This design was run with a modified .lib file in place of the original IHP SG13G2 PDK's. Gate delays, capacitances and power were changed (see the excerpt below), so these are not the results of the original IHP SG13G2. The PDK's .lef, .gds and wire RC files are unchanged.

[src/rtl/pipeline_hazard_ctrl.sv]
// pipeline_hazard_ctrl
// -----------------------------------------------------------------------------
// Central stall/flush sequencer for the 5-stage RV32 pipeline. It drives the
// hold (stall) and bubble (flush) controls of the PC, IF/ID, ID/EX, EX/MEM and
// MEM/WB pipeline registers. It resolves, in priority order:
//   1. a data-memory access that has not completed (the whole pipeline freezes,
//      with a bounded wait),
//   2. a taken branch/jump resolved in EX (IF/ID and ID/EX are squashed),
//   3. a load-use hazard between the load in EX and the instruction in ID
//      (one bubble is inserted).
//
// Optional build feature:
//   HAZARD_PERF_CNT_EN  adds saturating performance counters stall_cycles,
//                       flush_events and loaduse_events.
//
// Parameters:
//   MEM_TIMEOUT   max cycles spent in MEM_WAIT before the access is aborted (1..255)
//   CNT_W         width of the performance counters
//
// Ports:
//   clk              pipeline clock
//   resetn           asynchronous active-low reset
//   id_rs1/id_rs2    source registers of the instruction in ID
//   id_uses_rs1/2    the ID instruction actually reads rs1/rs2
//   ex_rd            destination register of the instruction in EX
//   ex_mem_read      the EX instruction is a load
//   ex_branch_taken  EX resolved a taken branch/jump
//   mem_req          the MEM-stage instruction accesses dmem
//   dmem_ready       dmem completes the access this cycle
//   pc_stall         hold PC
//   if_id_stall      hold IF/ID
//   if_id_flush      clear IF/ID to NOP
//   id_ex_stall      hold ID/EX
//   id_ex_flush      clear ID/EX control bits
//   ex_mem_stall     hold EX/MEM
//   mem_wb_bubble    load MEM/WB with regWrite=0, memToReg=0
//   dmem_err         one-cycle pulse after a MEM_WAIT timeout
//   mem_busy         FSM is in MEM_WAIT
//   stall_cycles, flush_events, loaduse_events  (HAZARD_PERF_CNT_EN only)
// -----------------------------------------------------------------------------
// state    | meaning
// ---------+-------------------------------------------------------------------
// IDLE     | no outstanding dmem access; a fresh un-ready request freezes now
// MEM_WAIT | dmem access outstanding; pipeline frozen until ready or timeout
// -----------------------------------------------------------------------------

module pipeline_hazard_ctrl #(
    parameter int unsigned MEM_TIMEOUT = 16,
    parameter int unsigned CNT_W       = 32
) (
    input  logic       clk,
    input  logic       resetn,
    input  logic [4:0] id_rs1,
    input  logic [4:0] id_rs2,
    input  logic       id_uses_rs1,
    input  logic       id_uses_rs2,
    input  logic [4:0] ex_rd,
    input  logic       ex_mem_read,
    input  logic       ex_branch_taken,
    input  logic       mem_req,
    input  logic       dmem_ready,
    output logic       pc_stall,
    output logic       if_id_stall,
    output logic       if_id_flush,
    output logic       id_ex_stall,
    output logic       id_ex_flush,
    output logic       ex_mem_stall,
    output logic       mem_wb_bubble,
    output logic       dmem_err,
    output logic       mem_busy
`ifdef HAZARD_PERF_CNT_EN
    ,
    output logic [CNT_W-1:0] stall_cycles,
    output logic [CNT_W-1:0] flush_events,
    output logic [CNT_W-1:0] loaduse_events
`endif
);

    generate
        if (MEM_TIMEOUT < 1 || MEM_TIMEOUT > 255 || CNT_W < 1) begin : g_param_check
            $error("pipeline_hazard_ctrl: MEM_TIMEOUT must be 1..255 and CNT_W >= 1");
        end
    endgenerate

    localparam logic [7:0] TIMEOUT_VAL = 8'(MEM_TIMEOUT);

    typedef enum logic {
        IDLE     = 1'b0,
        MEM_WAIT = 1'b1
    } state_t;

    state_t     state;
    state_t     next_state;
    logic [7:0] wait_cnt;
    logic       timeout_hit;
    logic       freeze;
    logic       load_use;
    logic       br_flush;
    logic       lu_stall;

    // x0 is hardwired to zero, so a load targeting it can never feed ID.
    assign load_use = ex_mem_read && (ex_rd != 5'd0) &&
                      ((id_uses_rs1 && (id_rs1 == ex_rd)) ||
                       (id_uses_rs2 && (id_rs2 == ex_rd)));

    assign timeout_hit = (state == MEM_WAIT) && (wait_cnt == TIMEOUT_VAL);
    assign mem_busy    = (state == MEM_WAIT);

    // ------------------------------------------------------------------
    // Next-state and freeze decode
    // ------------------------------------------------------------------
    always_comb begin
        next_state = state;
        freeze     = 1'b0;
        case (state)
            IDLE: begin
                if (mem_req && !dmem_ready) begin
                    next_state = MEM_WAIT;
                    freeze     = 1'b1;
                end
            end
            MEM_WAIT: begin
                if (dmem_ready) begin
                    next_state = IDLE;
                end else if (timeout_hit) begin
                    next_state = IDLE;
                end else begin
                    freeze = 1'b1;
                end
            end
            default: begin
                next_state = IDLE;
            end
        endcase
    end

    // ------------------------------------------------------------------
    // Stall / flush outputs
    // A branch seen while frozen is simply held in the frozen EX stage; it
    // is acted on the first cycle freeze is low, so it is neither lost nor
    // applied twice. Outputs are forced low while reset is asserted even
    // though the request inputs may still be active.
    // ------------------------------------------------------------------
    always_comb begin
        pc_stall      = 1'b0;
        if_id_stall   = 1'b0;
        if_id_flush   = 1'b0;
        id_ex_stall   = 1'b0;
        id_ex_flush   = 1'b0;
        ex_mem_stall  = 1'b0;
        mem_wb_bubble = 1'b0;
        br_flush      = 1'b0;
        lu_stall      = 1'b0;
        if (resetn) begin
            if (freeze) begin
                pc_stall      = 1'b1;
                if_id_stall   = 1'b1;
                id_ex_stall   = 1'b1;
                ex_mem_stall  = 1'b1;
                mem_wb_bubble = 1'b1;
            end else begin
                // The aborted MEM instruction must not write back.
                if (timeout_hit) begin
                    mem_wb_bubble = 1'b1;
                end
                if (ex_branch_taken) begin
                    // ID is squashed, so any load-use match there is moot.
                    br_flush    = 1'b1;
                    if_id_flush = 1'b1;
                    id_ex_flush = 1'b1;
                end else if (load_use) begin
                    lu_stall    = 1'b1;
                    pc_stall    = 1'b1;
                    if_id_stall = 1'b1;
                    id_ex_flush = 1'b1;
                end
            end
        end
    end

    // ------------------------------------------------------------------
    // State, wait counter and error pulse
    // ------------------------------------------------------------------
    always_ff @(posedge clk or negedge resetn) begin
        if (!resetn) begin
            state    <= IDLE;
            wait_cnt <= 8'd0;
            dmem_err <= 1'b0;
        end else begin
            state    <= next_state;
            dmem_err <= timeout_hit;
            if (state == IDLE && next_state == MEM_WAIT) begin
                wait_cnt <= 8'd1;
            end else if (state == MEM_WAIT && freeze) begin
                wait_cnt <= wait_cnt + 8'd1;
            end else if (next_state == IDLE) begin
                wait_cnt <= 8'd0;
            end
        end
    end

`ifdef HAZARD_PERF_CNT_EN
    // ------------------------------------------------------------------
    // Saturating performance counters
    // ------------------------------------------------------------------
    logic stall_ev;
    assign stall_ev = (freeze && resetn) || lu_stall;

    always_ff @(posedge clk or negedge resetn) begin
        if (!resetn) begin
            stall_cycles   <= '0;
            flush_events   <= '0;
            loaduse_events <= '0;
        end else begin
            if (stall_ev && (stall_cycles != '1)) begin
                stall_cycles <= stall_cycles + 1'b1;
            end
            if (br_flush && (flush_events != '1)) begin
                flush_events <= flush_events + 1'b1;
            end
            if (lu_stall && (loaduse_events != '1)) begin
                loaduse_events <= loaduse_events + 1'b1;
            end
        end
    end
`endif

endmodule

[config.mk]
export PLATFORM = ihp-sg13g2
export DESIGN_NAME = pipeline_hazard_ctrl
export DESIGN_NICKNAME = d
export VERILOG_FILES = /design/src/rtl/pipeline_hazard_ctrl.sv
export SDC_FILE = /design/constraint.sdc
export NUM_CORES = 1
export LEC_CHECK = 0
export BUFFER_PORTS_ARGS = -buffer_cell sg13g2_buf_2
export CORE_AREA = 25 25 88 91
export DETAILED_ROUTE_END_ITERATION = 7
export DIE_AREA = 0 0 113 116
export LIB_FILES = /design/modified/sg13g2_stdcell_typ_1p20V_25C.lib
export PLACE_DENSITY = 0.54
export SETUP_SLACK_MARGIN = 0.4
export SLEW_MARGIN = 10
export SYNTH_ARGS = -nofsm -noshare
export SYNTH_HDL_FRONTEND = slang
export SYNTH_SLANG_ARGS = --single-unit
[constraint.sdc]
create_clock -name clk -period 1.15 [get_ports clk]
set_clock_uncertainty 0.1 [all_clocks]
set_input_delay 0.2875 -clock clk [delete_from_list [all_inputs] [get_ports clk]]
set_output_delay 0.2875 -clock clk [all_outputs]
set_load 0.01 [all_outputs]
[ihp-sg13g2_excerpts/config.mk]
# Some lines of ihp-sg13g2/config.mk
# A value set with ?= is a default, which the design's own settings replace.
export DONT_USE_CELLS += \
sg13g2_lgcp_1 \
sg13g2_sighold \
sg13g2_slgcp_1 \
sg13g2_dfrbp_2
export IO_PLACER_V ?= Metal2
export IO_PLACER_H ?= Metal3
export MIN_ROUTING_LAYER    ?= Metal2
export MAX_ROUTING_LAYER    ?= Metal5
[ihp-sg13g2_excerpts/tech.lef]
# Some lines of ihp-sg13g2/lef/sg13g2_tech.lef
LAYER Metal2
  TYPE ROUTING ;
  DIRECTION VERTICAL ;
  PITCH 0.48 ;
  WIDTH 0.20 ;
END Metal2
LAYER Metal3
  TYPE ROUTING ;
  DIRECTION HORIZONTAL ;
  PITCH 0.42 ;
  WIDTH 0.20 ;
END Metal3
LAYER Metal4
  TYPE ROUTING ;
  DIRECTION VERTICAL ;
  PITCH 0.48 ;
  WIDTH 0.20 ;
END Metal4
LAYER Metal5
  TYPE ROUTING ;
  DIRECTION HORIZONTAL ;
  PITCH 0.42 ;
  WIDTH 0.20 ;
END Metal5
# Some lines of ihp-sg13g2/lef/sg13g2_stdcell.lef
SITE CoreSite
  CLASS CORE ;
  SIZE 0.48 BY 3.78 ;
END CoreSite
[ihp-sg13g2_excerpts/setRC.tcl]
# Some lines of ihp-sg13g2/setRC.tcl
# Resistance in kohm and capacitance in pF, per um of wire. Final timing uses extracted values instead.
set_layer_rc -layer Metal2 -resistance 2.53519E-03 -capacitance 1.69121E-04
set_layer_rc -layer Metal3 -resistance 1.54329E-03 -capacitance 1.82832E-04
set_layer_rc -layer Metal4 -resistance 6.31424E-04 -capacitance 1.66454E-04
set_layer_rc -layer Metal5 -resistance 6.84051E-04 -capacitance 8.57431E-05
set_wire_rc -signal -resistance 2.07259E-03 -capacitance 1.73072E-04
set_wire_rc -clock -resistance 2.48603E-03 -capacitance 1.44812E-04
[ihp-sg13g2_excerpts/modified/cells.lib]
/* modified .lib (not the original values) */
/* An excerpt, not the whole library; the values are the modified ones that the flow read. It holds,
   for a selection of cell families, the type with the most total area after synthesis of run 1.
   Some cells of the worst setup path after layout of run 1 are included. Some of that path's arcs
   have their delay table, with only the index points near the path's slews and loads. Of an arc's
   conditions, only those that set its delay on the path are kept. The other tables are samples, cut
   to their first index points. Other cells, attributes and tables are omitted. */
/* /design/modified/sg13g2_stdcell_typ_1p20V_25C.lib (modified) */
library (sg13g2_stdcell_typ_1p20V_25C) {
  delay_model : table_lookup;
  capacitive_load_unit (1,pf);
  leakage_power_unit : "1pW";
  time_unit : "1ns";
  voltage_unit : "1V";
  input_threshold_pct_fall : 50;
  input_threshold_pct_rise : 50;
  nom_voltage : 1.2;
  output_threshold_pct_fall : 50;
  output_threshold_pct_rise : 50;
  slew_lower_threshold_pct_fall : 20;
  slew_lower_threshold_pct_rise : 20;
  slew_upper_threshold_pct_fall : 80;
  slew_upper_threshold_pct_rise : 80;
  power_lut_template (POWER_7x7ds1) {
    variable_1 : input_transition_time;
    variable_2 : total_output_net_capacitance;
  }
  lu_table_template (TIMING_DELAY_7x7ds1) {
    variable_1 : input_net_transition;
    variable_2 : total_output_net_capacitance;
  }
  power_lut_template (passive_POWER_7x1ds1) {
    variable_1 : input_transition_time;
  }
  cell (sg13g2_a21oi_2) {
    area : 14.5152;
    cell_leakage_power : 125.92;
    pin (Y) {
      direction : "output";
      function : "!((A1*A2)+B1)";
      timing () {
        related_pin : "A2";
        timing_sense : negative_unate;
        timing_type : combinational;
        cell_rise (TIMING_DELAY_7x7ds1) {
          index_1 ("0.0186, 0.0966");
          index_2 ("0.001, 0.0468");
          values ( \
            "0.0499755, 0.182009", \
            "0.0769776, 0.214479" \
          );
        }
      }
    }
    pin (A1) {
      direction : "input";
      capacitance : 0.00494108;
    }
    pin (A2) {
      direction : "input";
      capacitance : 0.00516824;
    }
    pin (B1) {
      direction : "input";
      capacitance : 0.00479409;
    }
  }
  cell (sg13g2_a22oi_1) {
    area : 10.8486;
    pin (Y) {
      direction : "output";
      function : "!((A1*A2)+(B1*B2))";
      timing () {
        related_pin : "A1";
        timing_sense : negative_unate;
        timing_type : combinational;
        when : "(A2 * B1)";
        cell_fall (TIMING_DELAY_7x7ds1) {
          index_1 ("0.0186, 0.0966, 0.174");
          index_2 ("0.001, 0.0234");
          values ( \
            "0.043599, 0.136877", \
            "0.0745645, 0.178075", \
            "0.0945374, 0.214737" \
          );
        }
      }
    }
    pin (A1) {
      direction : "input";
      capacitance : 0.00263807;
    }
    pin (A2) {
      direction : "input";
      capacitance : 0.00263134;
    }
    pin (B1) {
      direction : "input";
      capacitance : 0.00258219;
    }
    pin (B2) {
      direction : "input";
      capacitance : 0.00256308;
    }
  }
  cell (sg13g2_and2_1) {
    area : 9.072;
    cell_leakage_power : 64.6767;
    pin (X) {
      direction : "output";
      function : "(A*B)";
      timing () {
        related_pin : "A";
        timing_sense : positive_unate;
        timing_type : combinational;
        cell_rise (TIMING_DELAY_7x7ds1) {
          index_1 ("0.0186, 0.0966, 0.174");
          index_2 ("0.001, 0.0234, 0.039");
          values ( \
            "0.0623196, 0.126977, 0.168058", \
            "0.092578, 0.15815, 0.19916", \
            "0.112434, 0.178783, 0.220005" \
          );
        }
      }
    }
    pin (A) {
      direction : "input";
      capacitance : 0.00190692;
    }
    pin (B) {
      direction : "input";
      capacitance : 0.00190209;
    }
  }
  cell (sg13g2_buf_1) {
    area : 7.2576;
    cell_leakage_power : 56.2617;
    pin (X) {
      direction : "output";
      function : "A";
    }
    pin (A) {
      direction : "input";
      capacitance : 0.00199178;
    }
  }
  cell (sg13g2_buf_2) {
    area : 9.072;
    pin (X) {
      direction : "output";
      function : "A";
      timing () {
        related_pin : "A";
        timing_sense : positive_unate;
        timing_type : combinational;
        cell_rise (TIMING_DELAY_7x7ds1) {
          index_1 ("0.0186, 0.0966, 0.174");
          index_2 ("0.001, 0.0468, 0.078");
          values ( \
            "0.067282, 0.151442, 0.20396", \
            "0.11221, 0.197668, 0.250128", \
            "0.14128, 0.228515, 0.281056" \
          );
        }
        cell_fall (TIMING_DELAY_7x7ds1) {
          index_1 ("0.0186, 0.0966");
          index_2 ("0.001, 0.0468");
          values ( \
            "0.0732572, 0.147082", \
            "0.116794, 0.192179" \
          );
        }
      }
    }
    pin (A) {
      direction : "input";
      capacitance : 0.00230495;
    }
  }
  cell (sg13g2_dfrbpq_1) {
    area : 48.9888;
    cell_leakage_power : 296.099;
    pin (Q) {
      direction : "output";
      function : "IQ";
      timing () {
        related_pin : "CLK";
        timing_sense : non_unate;
        timing_type : rising_edge;
        cell_rise (TIMING_DELAY_7x7ds1) {
          index_1 ("0.0186, 0.0966");
          index_2 ("0.001, 0.0234");
          values ( \
            "0.156312, 0.221556", \
            "0.193883, 0.259702" \
          );
        }
      }
    }
    pin (CLK) {
      direction : "input";
      capacitance : 0.00199417;
      internal_power () {
        rise_power (passive_POWER_7x1ds1) {
          index_1 ("0.0186, 0.0966");
          values ( \
            "0.00684902, 0.00660951" \
          );
        }
      }
    }
    pin (D) {
      direction : "input";
      capacitance : 0.00102213;
    }
    pin (RESET_B) {
      direction : "input";
      capacitance : 0.0036624;
    }
    ff (IQ,IQN) {
      clear : "RESET_B'";
      clocked_on : "CLK";
      next_state : "D";
    }
  }
  cell (sg13g2_inv_1) {
    area : 5.4432;
    cell_leakage_power : 33.3917;
    pin (Y) {
      direction : "output";
      function : "!(A)";
      timing () {
        related_pin : "A";
        timing_sense : negative_unate;
        timing_type : combinational;
        cell_rise (TIMING_DELAY_7x7ds1) {
          index_1 ("0.0186, 0.0966");
          index_2 ("0.001, 0.0234");
          values ( \
            "0.0197421, 0.081501", \
            "0.0382401, 0.122284" \
          );
        }
      }
    }
    pin (A) {
      direction : "input";
      capacitance : 0.00220794;
    }
  }
  cell (sg13g2_nand3_1) {
    area : 9.072;
    cell_leakage_power : 39.2332;
    pin (Y) {
      direction : "output";
      function : "!(A*B*C)";
      timing () {
        related_pin : "A";
        timing_sense : negative_unate;
        timing_type : combinational;
        cell_rise (TIMING_DELAY_7x7ds1) {
          index_1 ("0.0186, 0.0966");
          index_2 ("0.001, 0.0234, 0.039");
          values ( \
            "0.0222882, 0.0777669, 0.115385", \
            "0.042886, 0.11516, 0.153987" \
          );
        }
      }
    }
    pin (A) {
      direction : "input";
      capacitance : 0.00230382;
    }
    pin (B) {
      direction : "input";
      capacitance : 0.00240759;
    }
    pin (C) {
      direction : "input";
      capacitance : 0.00238334;
    }
  }
  cell (sg13g2_nor4_2) {
    area : 21.7728;
    cell_leakage_power : 127.702;
    pin (Y) {
      direction : "output";
      function : "!(A+B+C+D)";
      timing () {
        related_pin : "C";
        timing_sense : negative_unate;
        timing_type : combinational;
        cell_rise (TIMING_DELAY_7x7ds1) {
          index_1 ("0.0186, 0.0966");
          index_2 ("0.001, 0.0468, 0.078");
          values ( \
            "0.070447, 0.28221, 0.42423", \
            "0.0886771, 0.302324, 0.444774" \
          );
        }
      }
      internal_power () {
        related_pin : "D";
        rise_power (POWER_7x7ds1) {
          index_1 ("0.0186, 0.0966");
          index_2 ("0.001, 0.0468, 0.078");
          values ( \
            "0.00460392, 0.0050056, 0.00499582", \
            "0.0044041, 0.00470602, 0.00475574" \
          );
        }
      }
    }
    pin (A) {
      direction : "input";
      capacitance : 0.00495264;
    }
    pin (B) {
      direction : "input";
      capacitance : 0.00491676;
    }
    pin (C) {
      direction : "input";
      capacitance : 0.00487797;
    }
    pin (D) {
      direction : "input";
      capacitance : 0.00475921;
    }
  }
  cell (sg13g2_o21ai_1) {
    area : 9.072;
    cell_leakage_power : 89.9144;
    pin (Y) {
      direction : "output";
      function : "!((A1+A2)*B1)";
      timing () {
        related_pin : "A1";
        timing_sense : negative_unate;
        timing_type : combinational;
        cell_rise (TIMING_DELAY_7x7ds1) {
          index_1 ("0.0186, 0.0966");
          index_2 ("0.001, 0.0234, 0.039");
          values ( \
            "0.043447, 0.145358, 0.21514", \
            "0.0619764, 0.166421, 0.236387" \
          );
        }
      }
    }
    pin (A1) {
      direction : "input";
      capacitance : 0.00262981;
    }
    pin (A2) {
      direction : "input";
      capacitance : 0.00260567;
    }
    pin (B1) {
      direction : "input";
      capacitance : 0.00250351;
    }
  }
  cell (sg13g2_or2_1) {
    area : 9.072;
    cell_leakage_power : 49.4048;
    pin (X) {
      direction : "output";
      function : "(A+B)";
    }
    pin (A) {
      direction : "input";
      capacitance : 0.00160469;
    }
    pin (B) {
      direction : "input";
      capacitance : 0.00149313;
    }
  }
  cell (sg13g2_or3_1) {
    area : 12.7008;
    pin (X) {
      direction : "output";
      function : "(A+B+C)";
      timing () {
        related_pin : "A";
        timing_sense : positive_unate;
        timing_type : combinational;
        cell_fall (TIMING_DELAY_7x7ds1) {
          index_1 ("0.0186, 0.0966");
          index_2 ("0.001, 0.0234, 0.039");
          values ( \
            "0.136954, 0.214146, 0.253155", \
            "0.164772, 0.242124, 0.281501" \
          );
        }
      }
    }
    pin (A) {
      direction : "input";
      capacitance : 0.00168625;
    }
    pin (B) {
      direction : "input";
      capacitance : 0.00164296;
    }
    pin (C) {
      direction : "input";
      capacitance : 0.001562;
    }
  }
  cell (sg13g2_xor2_1) {
    area : 14.5152;
    cell_leakage_power : 160.791;
    pin (X) {
      direction : "output";
      function : "(A^B)";
      timing () {
        related_pin : "B";
        timing_sense : positive_unate;
        timing_type : combinational;
        when : "!A";
        cell_fall (TIMING_DELAY_7x7ds1) {
          index_1 ("0.0186, 0.0966");
          index_2 ("0.001, 0.0234");
          values ( \
            "0.0955381, 0.167414", \
            "0.13237, 0.20595" \
          );
        }
      }
      internal_power () {
        related_pin : "B";
        rise_power (POWER_7x7ds1) {
          index_1 ("0.0186, 0.0966, 0.174");
          index_2 ("0.001, 0.0234");
          values ( \
            "0.00445293, 0.00419055", \
            "0.00401624, 0.00398145", \
            "0.0039187, 0.00393197" \
          );
        }
      }
    }
    pin (A) {
      direction : "input";
      capacitance : 0.00557291;
    }
    pin (B) {
      direction : "input";
      capacitance : 0.00498154;
    }
  }
}
Results with the modified .lib:
Use of the excerpt's cells after synthesis of run 1.
Cells by type: dfrbpq_1 (count 10, area of all instances 489.9 um^2); xor2_1 (count 13, area of all instances 188.7 um^2); nor4_2 (count 3, area of all instances 65.3 um^2); inv_1 (count 6, area of all instances 32.7 um^2); a21oi_2 (count 2, area of all instances 29.0 um^2); nand3_1 (count 3, area of all instances 27.2 um^2); and2_1 (count 2, area of all instances 18.1 um^2); o21ai_1 (count 2, area of all instances 18.1 um^2); or2_1 (count 2, area of all instances 18.1 um^2); buf_1 (count 2, area of all instances 14.5 um^2); or3_1 (count 1, area of all instances 12.7 um^2); a22oi_1 (count 1, area of all instances 10.8 um^2); buf_2 (count 1, area of all instances 9.1 um^2); types not in the excerpt (11) (count 26, area of all instances 257.6 um^2); total (count 74, area of all instances 1192.0 um^2).

Worst setup path after layout of run 1, arc by arc. With extracted wires. A load is pins plus wire; the timer also models wire resistance, so a delay can differ from the table's value at that load.

Path type: input port to output port. Arrival at the input port: 0.2875 ns.

Arc by arc: buf_2 (arc A -> X, transitions fall -> fall, wire delay to the input 0.0000 ns, input transition 0.0001 ns, fanout 3, load 0.0186 pF, arc delay 0.0911 ns, arrival at the output 0.3786 ns); xor2_1 (arc B -> X, transitions fall -> fall, wire delay to the input 0.0001 ns, input transition 0.0477 ns, fanout 1, load 0.0060 pF, arc delay 0.1256 ns, arrival at the output 0.5044 ns); nor4_2 (arc C -> Y, transitions fall -> rise, wire delay to the input 0.0001 ns, input transition 0.0704 ns, fanout 1, load 0.0042 pF, arc delay 0.0974 ns, arrival at the output 0.6018 ns); a22oi_1 (arc A1 -> Y, transitions rise -> fall, wire delay to the input 0.0000 ns, input transition 0.0775 ns, fanout 2, load 0.0077 pF, arc delay 0.0973 ns, arrival at the output 0.6991 ns); or3_1 (arc A -> X, transitions fall -> fall, wire delay to the input 0.0001 ns, input transition 0.0747 ns, fanout 1, load 0.0065 pF, arc delay 0.1759 ns, arrival at the output 0.8751 ns); a21oi_2 (arc A2 -> Y, transitions fall -> rise, wire delay to the input 0.0001 ns, input transition 0.0446 ns, fanout 2, load 0.0067 pF, arc delay 0.0756 ns, arrival at the output 0.9507 ns); buf_2 (arc A -> X, transitions rise -> rise, wire delay to the input 0.0000 ns, input transition 0.0583 ns, fanout 1, load 0.0150 pF, arc delay 0.1159 ns, arrival at the output 1.0667 ns).

Arrival time: 1.0670 ns. Data required time: 0.7625 ns. Slack: -0.3044 ns.

Results with the modified .lib:
==> results of run 1 <==
-- worst max-delay path, cell delays in order --
cell	delay [ns]
buf_2	0.09
xor2_1	0.13
nor4_2	0.10
a22oi_1	0.10
or3_1	0.18
a21oi_2	0.08
buf_2	0.12
-- routing by layer --
layer / track usage / up-vias / routed length (um)
Metal1: - / 372 / -
Metal3: 0.05795 / 6 / 1467
Metal2: 0.07771 / 287 / 1601
Metal4: 0 / 0 / 38
Metal5: 0 / - / 0
-- how the worst max path moves through the flow --
stage,startpoint,to,slack (ns),cells after the start
finish,ex_rd[2],if_id_stall,-0.30,7
global route,wait_cnt[6]$_DFF_PN0_,pc_stall,-0.36,7
floorplan,id_rs2[0],pc_stall,-0.17,6
global placement,ex_rd[3],pc_stall,-0.29,7
CTS,ex_rd[3],if_id_stall,-0.29,7
detailed placement,ex_rd[4],if_id_stall,-0.30,7
-- placed cells by master (no fill, tap or decap), types with 3 or more instances in the layout --
master,count
a21oi_2,3
dfrbpq_2,4
dfrbpq_1,6
nor4_2,3
buf_8,12
nor2_1,7
nand3_1,3
inv_1,4
buf_2,30
xor2_1,13
buf_1,19
xnor2_1,4
-- state kept, by name, summed over array words and instances (netlist names) --
| register | cells |
|---|---|
| wait_cnt | 8 |
| mem_busy | 1 |
| dmem_err | 1 |
-- cells by family (layout without fill, tap and decap cells) --
| logic type | count (synthesis) | in the layout | synth area share |
|---|---|---|---|
| compound gates | 7 | 7 | 0.06390 |
| xor+xnor | 17 | 17 | 0.2070 |
| buf+inv | 9 | 68 | 0.04719 |
| flops | 10 | 10 | 0.4110 |
| simple gates | 31 | 31 | 0.2709 |
-- metrics by stage --
stage | hold slack [ns] | setup TNS (ns) | util | setup slack, ns
floorplan | 0.1937 | -0.2273 | - | -0.1729
global placement | 0.2147 | -0.8082 | 0.4005 | -0.2891
detailed placement | 0.2338 | -0.8315 | 0.4005 | -0.3004
CTS | 0.1876 | -1.600 | 0.4697 | -0.2919
global route | 0.1874 | -2.295 | 0.4851 | -0.3600
finish | 0.1901 | -1.611 | 0.4851 | -0.3045
-- power breakdown --
part | switching (mW) | internal (mW)
registers | 0.00278 | 0.295
logic | 0.0558 | 0.0640
clock network | 0.0595 | 0.0397
-- repair_timing --
item	CTS	global route
setup buffers	7	0
endpoints found under the setup margin	27	19
hold endpoints to repair	0	0
pin swaps	17	2
gates resized for setup	22	8
-- final cells by class --
type                       count  share of cell area
clock buffer                   4             0.01772
inverter                       6             0.02239
multi-input combinational     55              0.3424
sequential                    10              0.2556
timing repair buffer          58              0.3619
==> summary.md, run 1 <==
| Metric | Value |
|---|---|
| Outcome | `complete, but fails checks` |
| Violated checks | `negative setup slack` |
| CTS sink cnt | `10` |
| DRT Wirelength | `3.107 mm` |
| Vias | `665` |
| Max IR drop VDD | `1.306 mV` |
| Cell Pwr Density | `265.6 nW/um^2` |
| Crit path launch type | `input port` |
| Synth area leaders | `dfrbpq_1 41%, xor2_1 16%, nor4_2 5.5%, nor2_1 4.9%, xnor2_1 4.9%` |
| Mapped Area | `1192 um^2` |
| Register area | `497.1 um^2` |
| R2R Setup Slk | `0.12 ns` |
| Period utilisation layout | `1.265` |
| # H-tree levels | `1` |
| Commonest cells in the netlist | `13 x xor2_1, 10 x dfrbpq_1, 8 x nor2_1` |
| Layout area overhead | `63.17%` |
| Iteration-0 DRC count of the detailed router | `48` |
| Ys flop type | `dfrbpq_1` |
| Area leader, netlist | `dfrbpq_1` |
| Total track usage | `0.03350` |
| Residual DRC | `0` |
| Critical R2R Capture | `wait_cnt[1]$_DFF_PN0_` |
| Worst min path class | `in2reg` |
| Synthesized area per cell | `16.11 um^2` |
| Port Buffer Count | `31` |
| Vias per cell | `5.000` |
| Die span in x | `113 um` |
| Largest net degree at the start of global routing | `9` |
| Hold Vio Cnt, Final | `0` |
| RePlAce Congestion | `0.5585` |
| Later-pin clock latency in the skew report | `0.19 ns` |
| Initial Util | `0.2973` |
| Chip height | `116 um` |
| Fin cells | `133` |
| Post-Syn Nets | `97` |
| DR pass1 iterations | `4` |
| Slew margin rel. | `0.9153` |
| Final nets | `157` |
| Antenna Violating Nets Remaining | `0` |
| Fillcell total | `244` |
| Tot Pwr | `0.5167 mW` |
| Register area share after synthesis | `0.4110` |
| Critical path type | `in2out` |
| Critical Path RT | `0.76 ns` |
| Hold EP | `wait_cnt[0]$_DFF_PN0_` |
| GR Overflow Total | `0` |
| Worst Max-Slew Pin Slew | `0.2125 ns` |
| Hold buffer count at CTS | `0` |
| Mapped Cells | `74` |
| Cells on Worst Hold Path | `3` |
| Clk buf depth | `2` |
| Arrival time worst endpoint | `1.07 ns` |
| Final worst path period need | `1.454 ns` |
| Core area | `4010 um^2` |
| Dpl cell area | `1606 um^2` |
| Inst Count DP | `122` |
| Antenna violations before repair | `0` |
| Worst reg-to-reg path cell count | `7` |
| Seq cells post-synth | `10` |
| Critical Path End Type | `primary output` |
| FF-to-FF Start | `wait_cnt[6]$_DFF_PN0_` |
| Final instance area | `1945 um^2` |
| Synthesis Warnings | `1` |
| Clock slew at reported path FFs | `0.06 ns` |
| Avg WL per Cell | `23.36 um` |
| Max Slew Vio Count | `0` |
| Share of cells above drive strength 1 | `0.4436` |
| Post-synth cell types | `24` |
| RSZ-0062 raised after global routing | `true` |
| Top-count cell post-synth | `xor2_1` |
| Vias in the first global route | `733` |
| Clock Root Buffer | `buf_2` |
| FP Rows | `17` |
| Max-fanout violation count | `0` |
| Multi-input logic area | `665.9 um^2` |
| P_leak | `96.72 nW` |
| Area of the die | `13110 um^2` |
| CTS tree | `done` |
| # Taps | `0` |
| Share of the synthesized area in the top cell type | `0.4110` |
| Final setup viols | `7` |
| Max Cap Viol | `0` |
| Total CTS buffers | `3` |
| Max Clk Rate | `687.5 MHz` |
| Hold_sp | `dmem_ready` |
| CP Max Fanout | `3` |
| Worst Setup Slack, final | `-0.3045 ns` |
| Number of diodes | `0` |
| I/O pin cnt | `32` |
| First-pass GRT wire length | `4.752 mm` |
| Post-DP HPWL | `2.443 mm` |
No activity file was read; power rests on OpenSTA's default activity.
==> inputs of run 2 (changes only) <==
- CELL_PAD_IN_SITES_DETAIL_PLACEMENT: default -> 1
- CELL_PAD_IN_SITES_GLOBAL_PLACEMENT: default -> 1
- GPL_TIMING_DRIVEN: default -> 0
- PLACE_DENSITY: 0.54 -> 0.69
- clock period: 1.15 -> 1.2 ns (I/O delays scaled with it)
Results with the modified .lib:
==> summary.md, run 2 (synthesized netlist as in run 1, its figures left out) <==
| Metric | Value |
|---|---|
| Worst reg-to-reg path cell count | `9 (was 7)` |
| Total track usage | `0.03585 (was 0.03350)` |
| Final worst path period need | `1.550 ns` |
| Worst Setup Slack, final | `-0.3496 ns (was -0.3045 ns)` |
| Arrival time worst endpoint | `1.15 ns (was 1.07 ns)` |
| Chip height | `116 um (unchanged)` |
| Share of cells above drive strength 1 | `0.4530 (was 0.4436)` |
| Most frequent cells in the layout | `27 x buf_2, 13 x xor2_1, 8 x buf_8, 8 x nor2_1, 7 x buf_1 (was 30 x buf_2, 19 x buf_1, 13 x xor2_1)` |
| Fin cells | `117 (was 133)` |
| Vias per cell | `5.265 (was 5.000)` |
| Critical Path RT | `0.80 ns (was 0.76 ns)` |
| DRT Wirelength | `3.221 mm (was 3.107 mm)` |
| Fillcell total | `282 (was 244)` |
| Largest net degree at the start of global routing | `9 (unchanged)` |
| Inst Count DP | `106 (was 122)` |
| Max reg flops | `8 (unchanged)` |
| Iteration-0 DRC count of the detailed router | `37 (was 48)` |
| Avg WL per Cell | `27.53 um (was 23.36 um)` |
| Largest reg by FF count | `wait_cnt (unchanged)` |
| Register area | `499.0 um^2 (was 497.1 um^2)` |
| DR pass1 iterations | `4 (unchanged)` |
| Clock slew at reported path FFs | `0.06 ns (about the same)` |
| Antenna Violating Nets Remaining | `0 (unchanged)` |
| Final setup viols | `7 (unchanged)` |
| Residual DRC | `0 (unchanged)` |
| Vias in the first global route | `698 (was 733)` |
| Post-DP HPWL | `2.529 mm (was 2.443 mm)` |
| Die span in x | `113 um (unchanged)` |
| Period utilisation layout | `1.291` |
| Violated checks | `negative setup slack (unchanged)` |
| First-pass GRT wire length | `4.953 mm (was 4.752 mm)` |
| Multi-input logic area | `656.8 um^2 (was 665.9 um^2)` |
| Critical path type | `in2out (unchanged)` |
| # H-tree levels | `1 (unchanged)` |
| Max IR drop VDD | `1.301 mV (was 1.306 mV)` |
| Cell Pwr Density | `266.7 nW/um^2 (was 265.6 nW/um^2)` |
| Max-fanout violation count | `0 (unchanged)` |
| Final instance area | `1825 um^2 (was 1945 um^2)` |
| Later-pin clock latency in the skew report | `0.18 ns (was 0.19 ns)` |
| Crit path launch type | `input port (unchanged)` |
| Dpl cell area | `1493 um^2 (was 1606 um^2)` |
| RSZ-0062 raised after global routing | `true (unchanged)` |
| Commonest non-fill, non-tap cell in the layout | `buf_2 (unchanged)` |
| CTS tree | `done (unchanged)` |
| Outcome | `complete, but fails checks (unchanged)` |
| Port Buffer Count | `31 (unchanged)` |
| Total CTS buffers | `3 (unchanged)` |
| Initial Util | `0.2973 (unchanged)` |
| Tot Pwr | `0.4868 mW (was 0.5167 mW)` |
| # Taps | `0 (unchanged)` |
| Area of the die | `13110 um^2 (unchanged)` |
| FP Rows | `17 (unchanged)` |
| GR Overflow Total | `0 (unchanged)` |
| Cells on Worst Hold Path | `2 (was 3)` |
| Antenna violations before repair | `0 (unchanged)` |
| Number of diodes | `0 (unchanged)` |
| Core area | `4010 um^2 (unchanged)` |
| Hold Vio Cnt, Final | `0 (unchanged)` |
| Worst Max-Slew Pin Slew | `0.1136 ns (was 0.2125 ns)` |
| Critical Path End Type | `primary output (unchanged)` |
| Max Slew Vio Count | `0 (unchanged)` |
| Max Cap Viol | `0 (unchanged)` |
| Layout area overhead | `53.12% (was 63.17%)` |
| I/O pin cnt | `32 (unchanged)` |
| Vias | `616 (was 665)` |
| Slew margin rel. | `0.9547 (was 0.9153)` |
| Clk buf depth | `2 (unchanged)` |
| Worst min path class | `in2reg (unchanged)` |
| Final nets | `141 (was 157)` |
| CP Max Fanout | `3 (unchanged)` |
| RePlAce Congestion | `0.5707 (was 0.5585)` |
| CTS sink cnt | `10 (unchanged)` |
| Max Clk Rate | `645.3 MHz` |
| Clock Root Buffer | `buf_2 (unchanged)` |
| P_leak | `95.58 nW (was 96.72 nW)` |
[run 2: changes by cell type in the layout (fill, tap and decap cells not counted), sizes merged]
cell / before / now
buf: 62 / 46
[run 2: final timing paths]
check	startpoint	end	slack, ns
worst max-delay path	ex_rd[4]	pc_stall	-0.35
worst min-delay path	dmem_ready	wait_cnt[0]$_DFF_PN0_	0.14
worst max register to register	wait_cnt[6]$_DFF_PN0_	wait_cnt[1]$_DFF_PN0_	0.08
worst min register to register	mem_busy$_DFF_PN0_	wait_cnt[0]$_DFF_PN0_	0.23
max in group asynchronous	resetn	dmem_err$_DFF_PN0_	0.59
min in group asynchronous	resetn	wait_cnt[1]$_DFF_PN0_	0.23
[run 2: worst max-delay path: stages]
cell and delay (ns):
buf_16 0.07, xor2_1 0.13, nor4_2 0.11, a22oi_1 0.09, or3_1 0.18, a21oi_2 0.07, buf_2 0.11, buf_8 0.08
[run 2: metrics by stage]
step,hold WS [ns],setup slack (ns),setup TNS [ns],util
5_1_grt,0.1215,-0.4214,-2.235,0.4552
4_1_cts,0.1355,-0.3677,-1.486,0.4367
3_3_place_gp,0.2047,-0.3454,-0.8867,0.3706
6_report,0.1398,-0.3496,-1.453,0.4552
3_5_place_dp,0.2170,-0.3975,-1.924,0.3724
2_1_floorplan,0.1937,-0.1479,-0.1773,-
[run 2: layer usage]
| layer | GRT usage | wire [um] | vias up | part of all wire |
|---|---|---|---|---|
| Metal4 | 0 | 57 | 0 | 0.018 |
| Metal5 | 0 | 0 | - | 0 |
| Metal2 | 0.08650 | 1644 | 268 | 0.51 |
| Metal1 | - | - | 338 | - |
| Metal3 | 0.05935 | 1518 | 10 | 0.47 |
[run 2: where the power goes]
part	total [mW]	internal (mW)	switching, mW
Clock	0.0963	0.0381	0.0581
Combinational	0.103	0.0558	0.0475
Sequential	0.287	0.282	0.00474
[run 2: area by class of cell]
class / instances / share of cell area
multi-input combinational: 55 / 0.3598
clock buffer: 4 / 0.01889
sequential: 10 / 0.2734
buffer: 3 / 0.02286
timing repair buffer: 39 / 0.3062
inverter: 6 / 0.01889
[run 2: what timing repair did]
item,CTS,global route
gates resized for setup,16,5
setup endpoints to repair,17,19
hold buffers,0,0
pin swaps,15,6
setup buffers,6,1
